===== src/rtl/dmem_port_arbiter.sv =====
// Two-port round-robin arbiter in front of a single-port data memory (IDLE -> ACCESS -> RESP).
// Define DMEM_ARB_FIXED_PRIO_EN to make port 0 win every tie from IDLE.
module dmem_port_arbiter #(
  parameter int ADDR_W = 32,
  parameter int DATA_W = 32
) (
  input  logic              clk,
  input  logic              reset,
  input  logic              m0_req,
  input  logic              m0_we,
  input  logic [ADDR_W-1:0] m0_addr,
  input  logic [DATA_W-1:0] m0_wdata,
  output logic              m0_ack,
  output logic [DATA_W-1:0] m0_rdata,
  input  logic              m1_req,
  input  logic              m1_we,
  input  logic [ADDR_W-1:0] m1_addr,
  input  logic [DATA_W-1:0] m1_wdata,
  output logic              m1_ack,
  output logic [DATA_W-1:0] m1_rdata,
  output logic              mem_we,
  output logic [ADDR_W-1:0] mem_addr,
  output logic [DATA_W-1:0] mem_wdata,
  input  logic [DATA_W-1:0] mem_rdata,
  output logic              grant_id,
  output logic              busy,
  output logic [1:0]        dbg_state
);

  // Handshake: a port raises req with stable we/addr/wdata and holds it until it
  // sees its ack, a one-cycle pulse during which its rdata is valid.
  typedef enum logic [1:0] {
    IDLE   = 2'd0,
    ACCESS = 2'd1,
    RESP   = 2'd2
  } state_t;

  state_t              state;
  state_t              state_nxt;
  logic                take;
  logic                take_port;
  logic                other_req;
  logic                lat_we;
  logic [ADDR_W-1:0]   lat_addr;
  logic [DATA_W-1:0]   lat_wdata;
`ifndef DMEM_ARB_FIXED_PRIO_EN
  logic                last_grant;
`endif

  always_ff @(posedge clk or posedge reset) begin
    if (reset) state <= IDLE;
    else       state <= state_nxt;
  end

  always_comb begin
    state_nxt = state;
    take      = 1'b0;
    take_port = 1'b0;
    other_req = grant_id ? m0_req : m1_req;
    case (state)
      IDLE: begin
        if (m0_req || m1_req) begin
          take      = 1'b1;
          state_nxt = ACCESS;
          if (m0_req && m1_req) begin
`ifdef DMEM_ARB_FIXED_PRIO_EN
            take_port = 1'b0;
`else
            take_port = ~last_grant;
`endif
          end else begin
            take_port = m1_req;
          end
        end
      end
      ACCESS: state_nxt = RESP;
      RESP: begin
        // The winner's req is still legally high here, so only the other port competes.
        if (other_req) begin
          take      = 1'b1;
          take_port = ~grant_id;
          state_nxt = ACCESS;
        end else begin
          state_nxt = IDLE;
        end
      end
      default: state_nxt = IDLE;
    endcase
  end

  always_comb begin
    mem_we    = (state == ACCESS) && lat_we;
    m0_ack    = (state == RESP) && !grant_id;
    m1_ack    = (state == RESP) && grant_id;
    busy      = (state != IDLE);
    dbg_state = state;
    mem_addr  = lat_addr;
    mem_wdata = lat_wdata;
  end

  always_ff @(posedge clk or posedge reset) begin
    if (reset) begin
      grant_id  <= 1'b0;
      lat_we    <= 1'b0;
      lat_addr  <= '0;
      lat_wdata <= '0;
      m0_rdata  <= '0;
      m1_rdata  <= '0;
`ifndef DMEM_ARB_FIXED_PRIO_EN
      last_grant <= 1'b1;
`endif
    end else begin
      if (take) begin
        grant_id  <= take_port;
        lat_we    <= take_port ? m1_we    : m0_we;
        lat_addr  <= take_port ? m1_addr  : m0_addr;
        lat_wdata <= take_port ? m1_wdata : m0_wdata;
      end
      if (state == ACCESS) begin
`ifndef DMEM_ARB_FIXED_PRIO_EN
        last_grant <= grant_id;
`endif
        // Captured on writes too: the winner sees the word as it was before the write.
        if (grant_id) m1_rdata <= mem_rdata;
        else          m0_rdata <= mem_rdata;
      end
    end
  end

endmodule


===== config.mk =====
export PLATFORM = ihp-sg13g2
export DESIGN_NAME = dmem_port_arbiter
export DESIGN_NICKNAME = d
export VERILOG_FILES = /design/src/rtl/dmem_port_arbiter.sv
export SDC_FILE = /design/constraint.sdc
export NUM_CORES = 1
export LEC_CHECK = 0
export BUFFER_PORTS_ARGS = -buffer_cell sg13g2_buf_1
export CAP_MARGIN = 5
export CORE_UTILIZATION = 43
export DETAILED_ROUTE_END_ITERATION = 10
export PLACE_DENSITY_LB_ADDON = 0.3
export SYNTH_ARGS = -nofsm -noshare
export SYNTH_HDL_FRONTEND = slang
export SYNTH_SLANG_ARGS = --single-unit

===== constraint.sdc =====
create_clock -name clk -period 2.5 [get_ports clk]
set_input_delay 0.25 -clock clk [delete_from_list [all_inputs] [get_ports clk]]
set_output_delay 0.25 -clock clk [all_outputs]
set_load 0.01 [all_outputs]

* Word level (Yosys, flattened, before mapping)
Index checks and enable logic that the tools add are counted.
** Cells by class
- Bitwise operators :: 2
- Reduce and logical (&&, ||, !) cells :: 10
- Div/mod/pow operators :: 0
- Shifts and indexed selects :: 0
- $lt $le $gt $ge :: 0
- Add/sub/neg operators :: 0
- Multiplexer cells :: 14
- Multiply operators :: 0
- Eq/ne operators :: 3
** Operators with widths (count)
- $mux 32 :: 2
- $mux 1 :: 8
- $pmux 2 s3 :: 1
- $logic_and 1x1->1 :: 4
- $pmux 1 s2 :: 2
- $reduce_and 2->1 :: 2
- $eq 2x1->1 const B :: 1
- $eq 2x2->1 const B :: 1
- $logic_not 2->1 :: 1
- $mux 2 :: 1
- $ne 2x2->1 const B :: 1
- $not 1->1 :: 2
- $reduce_bool 2->1 :: 1
- $logic_not 1->1 :: 1
- $logic_or 1x1->1 :: 1
** Word-level totals
- Register bits :: 133
- ROM bits :: 0
- Word-level logic and storage cells :: 37
- Memory bits (writable) :: 0
- Input port bits :: 166
- Output and inout bits :: 135
- Memories kept :: 0
- Bits in latches :: 0

* Logic depth before layout (Yosys ltp)
Gate-level depths: netlist (run 1).
- Depth after elaboration :: 5
- Mapped depth :: 7

* Worst setup path before layout (run 1)
OpenSTA, ideal clock, no wires.
- Path kind :: input to register
- Start point :: input port m0_req
- End point :: register lat_addr[10] (netlist: mem_addr[10])
- Setup time :: 0.122 ns
- Data arrival time :: 1.017 ns
- Required time :: 2.378 ns
- Stages :: 7
- Setup slack :: 1.362 ns
- Path buffers :: 3
- Cells stage by stage :: nor2b_1 > a221oi_1 > buf_4 > buf_16 > buf_16 > mux2_1 > mux2_1
** On the way
- Word-level cells in the longest chain between the ends :: 5
** RTL lines
- start, declared :: line 9 : input logic m0_req,
- $logic_and 1x1->1 :: line 65 : if (m0_req && m1_req) begin
- $mux 1 :: line 65
- $mux 1 :: line 62 : if (m0_req || m1_req) begin
- $pmux 1 s2 :: line 60 : case (state)
- $mux 32 :: line 116 : lat_addr <= take_port ? m1_addr : m0_addr;
- end signal, assigned :: line 116
- end, declared :: line 44 : logic [ADDR_W-1:0] lat_addr;
Several ways; a longest one is shown, not always the timed one.
A chain may end at the register's enable or synchronous reset.

* Worst setup path after layout (run 1)
- Start point :: register state[1] (netlist: dbg_state[1])
- End point :: register lat_addr[16] (netlist: mem_addr[16])
** On the way
- Word-level cells in the longest chain between the ends :: 3
** RTL lines
- start, declared :: line 38 : state_t state;
- start signal, assigned :: line 52 : else state <= state_nxt;
- $eq 2x2->1 / $logic_not 2->1 (equally long branches) :: line 60
- $pmux 1 s2 :: line 60
- $mux 32 :: line 116
Several ways; a longest one is shown, not always the timed one.

==> results of run 1 <==
## logic make-up after synthesis
| family | after synthesis | share of synthesized area |
|---|---|---|
| flip-flops | 133 | 0.607 |
| AND/OR/NAND/NOR | 10 | 0.00845 |
| multiplexers | 194 | 0.328 |
| buffers and inverters | 31 | 0.0520 |
| AO/OA/AOI/OAI | 5 | 0.00524 |
## Yosys cell counts
master / instances
a221oi_1: 2
and2_1: 2
buf_16: 5
buf_2: 7
buf_4: 6
buf_8: 6
dfrbpq_1: 133
inv_1: 6
inv_2: 1
mux2_1: 194
nand2_1: 1
nand2b_1: 1
nor2_1: 1
nor2b_1: 1
nor2b_2: 1
nor3_1: 2
o21ai_1: 3
or2_1: 1
## worst register-to-register path, stage delays in order, from the launching register on
cell and delay [ns]:
dfrbpq_1 0.25, nor2b_1 0.06, a221oi_1 0.20, buf_4 0.19, buf_1 0.19, buf_1 0.24
mux2_1 0.22, mux2_1 0.11
## final cells by class
class / instances / area [um^2]
Sequential cell: 133 / 6520
Fill cell: 1188 / 10000
Multi-Input combinational cell: 209 / 3670
Clock buffer: 49 / 1500
Timing Repair Buffer: 358 / 2620
Clock inverter: 5 / 27.2
Inverter: 7 / 41.7
## flip-flops by register name, indices dropped and copies added (netlist names)
register,flops
m1_rdata,32
dbg_state,2
last_grant,1
mem_wdata,32
m0_rdata,32
mem_addr,32
lat_we,1
grant_id,1
## path summary, 6_finish.rpt
check / startpoint / endpoint / slack, ns / cells past startpoint
max in group asynchronous: reset / mem_addr[2] / 1.60 / 5
setup / recovery: dbg_state[1] / mem_addr[16] / 0.91 / 7
min in group asynchronous: reset / m0_rdata[0] / 0.18 / 2
hold / removal: mem_rdata[31] / m0_rdata[31] / 0.09 / 2
hold reg to reg: m0_rdata[31] / m0_rdata[31] / 0.31 / 1
setup reg to reg: dbg_state[1] / mem_addr[16] / 0.91 / 7
## metrics by stage
stage	cell area, um^2	total power, mW	utilization	hold slack [ns]	setup slack [ns]
3_5_place_dp	12800	7.53	0.526	0.308	0.810
6_report	14400	10.1	0.589	0.0899	0.913
5_1_grt	14400	10.6	0.589	0.0611	0.767
3_3_place_gp	12800	7.47	0.526	0.306	0.891
2_1_floorplan	10700	6.64	-	0.298	0.880
4_1_cts	14400	10.2	0.589	0.0609	0.891
## power by group
group | total [mW] | switching [mW] | internal, mW
registers | 4.74 | 0.364 | 4.38
logic | 2.72 | 1.21 | 1.51
clock network | 2.67 | 0.769 | 1.90
## layer usage
layer   GRT usage  vias to the layer above
Metal3      0.146                       38
Metal4          0                        0
Metal2      0.211                     1990
Metal5          0                        -
Metal1          -                     2228
## placed cells by master, fill, tap and decap left out, types with 2 or more instances in the layout
cell / Yosys / final
inv_2: 1 / 2
buf_1: 0 / 354
buf_8: 6 / 33
nor3_1: 2 / 2
and2_1: 2 / 2
buf_16: 5 / 16
dfrbpq_1: 133 / 133
buf_4: 6 / 3
mux2_1: 194 / 194
o21ai_1: 3 / 3
inv_1: 6 / 10
a221oi_1: 2 / 2
==> reports/summary.txt, run 1 <==
Final Net Count = 924
Remaining antenna violation count = 0
Total global-route track usage = 0.0879
Initial antenna violation count = 0
Setup Total Neg Slack = 0 ns
CP Max Fanout = 8
Initial core utilization = 0.440
Worst-Skew Late Latency = 0.36 ns
# hold bufs at CTS = 0
First-pass GRT wire length = 36200 um
Clk_skew = 0.00434 ns
RSZ-0062 raised after global routing = no
Fmax = 630 MHz
Final Cycle Share = 0.635
Iter 0 DRT Violations = 178
Synth top area cells = dfrbpq_1 (61%), mux2_1 (33%), buf_16 (2.1%)
Metal4 Wirelength = 222 um
Yosys top cell by area = dfrbpq_1
Worst slew margin = 0.867
Cells after synthesis = 373
Final Hold Vio Count = 0
CTS resizes = 0
Status = complete, but fails checks
Buffers on Ports = 300
DRC viols = 0
Top-area cell type share of the netlist area = 0.607
Max-fanout violation count = 1
Placed cell count = 707
Clock sinks = 133
Reg clk slew, reported paths = 0.02 ns
N_taps = 0
Metal3 Routed Length = 11700 um
Max VDD drop = 5.81 mV
Seq/Total Area, Yosys = 0.607
I/O pin total = 301
DR pass1 iterations = 4
CP max stage delay = 0.25 ns
Total Wirelength = 24800 um
Global placer's final weighted congestion = 0.617
Yosys cell types = 18
Synth Register Bits = 133
Leak pwr = 747 nW
Crit path DAT = 1.83 ns
Area added between synthesis and finish = 33.9%
Die H = 193 um
Share of layout cells above drive strength 1 = 0.0736
Max Slew Vio Count = 0
CP cell instances = nor2b_1, a221oi_1, buf_4, buf_1, buf_1, mux2_1, mux2_1
Root Driver = buf_8
Grt ovf = 0
TritonCTS clock tree = built
Row count = 41
Synth Net Count = 539
Pwr Density = 705 nW/um^2
Die area = 37300 um^2
Core Area = 24400 um^2
H-tree levels = 5
Avg Vias per Cell = 5.59
WL per Instance = 32.6 um
Wl on Metal2 = 12900 um
Setup violators final = 0
Mapped cell area = 10700 um^2
Max-cap viol count = 0
Antenna fix cells = 0
Vias = 4256
Largest net degree at the start of global routing = 17
Critical Path RT = 2.74 ns
Worst Tran Pin Value = 0.334 ns
Postcts setup bufs = 0
Number of buffers created by CTS = 49
Non-Filler Instances = 761
CP top delay family = buffers and inverters
DR top layer = Metal4
Worst setup SP type = flop
Min-delay worst type = primary input to flop
CP endpoint kind = flop
Tmin final = 1.59 ns
Syn Area/Cell = 28.8 um^2
Clock Path Buffers = 3
Yosys warning total = 1
Failing checks = max-fanout violations
Number of global-route vias before repair = 4833
Die Span X = 193 um
DP HPWL = 20400 um
Crit path buffers/inverters = 3
CP max-delay cell = dfrbpq_1
Critical path class = flop to flop
No activity file was read; power rests on OpenSTA's default activity.
==> run 2, diff against run 1 <==
- CORE_UTILIZATION: 43 -> 48
- clock period: 2.5 -> 1.6 ns (I/O delays scaled with it)
==> reports/summary.txt, run 2 (synthesis results as in run 1) <==
Status = complete, but fails checks
Failing checks = max-fanout violations
First-pass GRT wire length = 38500 um (+6.2%)
Final Hold Vio Count = 0 (unchanged)
Min-delay worst type = primary input to flop
Metal4 GRT Util = 0.00198 (+0.00198)
Row count = 39 (-4.9%)
Total Wirelength = 26400 um (+6.6%)
CTS resizes = 0 (unchanged)
Metal2 Track Usage GR = 0.255 (+0.0440)
Core Area = 22000 um^2 (-9.8%)
Die Span X = 185 um (-4.4%)
N_taps = 0 (unchanged)
Initial antenna violation count = 0 (unchanged)
CP Max Fanout = 8 (unchanged)
Antenna fix cells = 0 (unchanged)
Remaining antenna violation count = 0 (unchanged)
Critical Path RT = 1.84 ns (-0.90 ns)
Max Slew Vio Count = 0 (unchanged)
Placed Area = 13000 um^2 (+1.1%)
Slack of the critical path = 0.208 ns (-0.705 ns)
Worst setup SP type = flop
Max-cap viol count = 0 (unchanged)
Most frequent cells in the layout = buf_1 (340), mux2_1 (194), dfrbpq_1 (133)
CP cell instances = nor2b_1, a221oi_1, buf_8, buf_2, buf_2, mux2_1, mux2_1
Total global-route track usage = 0.101 (+0.0135)
# hold bufs at CTS = 24 (+24)
Number of global-route vias before repair = 4935 (+2.1%)
Grt ovf = 0 (unchanged)
Final Cell Area = 14900 um^2 (+3.9%)
Clk_skew = 0.0108 ns (+0.00648 ns)
CP endpoint kind = flop
Non-Filler Instances = 789 (+3.7%)
Critical path class = flop to flop
Area added between synthesis and finish = 39.1%
Setup violators final = 0 (unchanged)
DRC viols = 0 (unchanged)
Initial core utilization = 0.488 (+0.0479)
H-tree levels = 5 (unchanged)
Number of buffers created by CTS = 49 (unchanged)
Largest net degree at the start of global routing = 17 (unchanged)
Worst-Skew Late Latency = 0.37 ns (about the same)
Metal3 usage = 0.158 (+0.0121)
Pwr Density = 1080 nW/um^2 (+53%)
CP max stage delay = 0.24 ns (about the same)
Iter 0 DRT Violations = 176 (-1.1%)
Worst slew margin = 0.899 (+0.0319)
Top Usage Layer GRT = Metal2
Die H = 185 um (-4.4%)
Avg Vias per Cell = 5.55 (-0.78%)
Commonest non-fill, non-tap cell in the layout = buf_1
Total chip power = 16.1 mW (+59%)
DP HPWL = 20600 um (+1.0%)
Postcts setup bufs = 0 (unchanged)
Clock Path Buffers = 3 (unchanged)
Global placer's final weighted congestion = 0.620 (+0.47%)
Tmin final = 1.39 ns (-0.195 ns)
RSZ-0062 raised after global routing = no
Placed cell count = 709 (+0.28%)
Worst Tran Pin Value = 0.254 ns (-0.0801 ns)
I/O pin total = 301 (unchanged)
Final Net Count = 952 (+3.0%)
DR pass1 iterations = 4 (unchanged)
Buffers on Ports = 300 (unchanged)
Final Cycle Share = 0.870 (+0.235)
Vias = 4378 (+2.9%)
Max-fanout violation count = 1 (unchanged)
Crit path DAT = 1.63 ns (-0.20 ns)
Die area = 34100 um^2 (-8.6%)
CP max-delay cell = dfrbpq_1
Max VDD drop = 7.61 mV (+31%)
Reg clk slew, reported paths = 0.02 ns (about the same)
Setup WS pre-CTS = 0.171 ns (-0.639 ns)
Clock sinks = 133 (unchanged)
Root Driver = buf_8
Fmax = 718 MHz (+14%)
Leak pwr = 583 nW (-22%)
TritonCTS clock tree = built
Share of layout cells above drive strength 1 = 0.0913 (+0.0177)
WL per Instance = 33.5 um (+2.8%)
Setup Total Neg Slack = 0 ns (unchanged)
## run 2: worst max-delay path: cells and delay by family, from the launching register on
| kind | cells | cell delay, ns |
|---|---|---|
| muxes | 2 | 0.30 |
| buffers and inverters | 3 | 0.46 |
| AOI/OAI and AO/OA | 1 | 0.20 |
| and+or+nand+nor | 1 | 0.06 |
| DFF | 1 | 0.24 |
## run 2: final timing paths
path / slack, ns / start / end / cells past startpoint
min reg2reg: 0.31 / lat_we / lat_we / 1
max: 0.21 / dbg_state[1] / mem_addr[20] / 7
min in group asynchronous: 0.20 / reset / mem_wdata[27] / 3
max reg2reg: 0.21 / dbg_state[1] / mem_addr[20] / 7
min: 0.02 / mem_rdata[8] / m0_rdata[8] / 2
max in group asynchronous: 0.95 / reset / m0_rdata[28] / 4
## run 2: stage by stage
stage	hold slack, ns	util
after floorplan	0.289	-
after global placement	0.306	0.590
after detailed placement	0.308	0.590
after CTS	0.00363	0.678
after global routing	0.00158	0.679
final	0.0208	0.679
## run 2: cell type report
type,count,area [um^2]
fillers,950,7060
flip-flops and latches,133,6520
multi-input cells,209,3670
repair buffers,386,3190
clock buffers,49,1500
inverters,7,41.7
clock inverters,5,27.2
## run 2: where the power goes
part / internal (mW) / total (mW) / switching [mW]
combinational: 2.51 / 4.47 / 1.96
sequential: 6.84 / 7.45 / 0.603
clock: 2.97 / 4.17 / 1.20
total: 12.3 / 16.1 / 3.76
## run 2: metal layers
| layer | wire (um) | part of all wire |
|---|---|---|
| Metal5 | 15 | 0.00057 |
| Metal2 | 14500 | 0.55 |
| Metal3 | 11700 | 0.44 |
| Metal4 | 209 | 0.0079 |
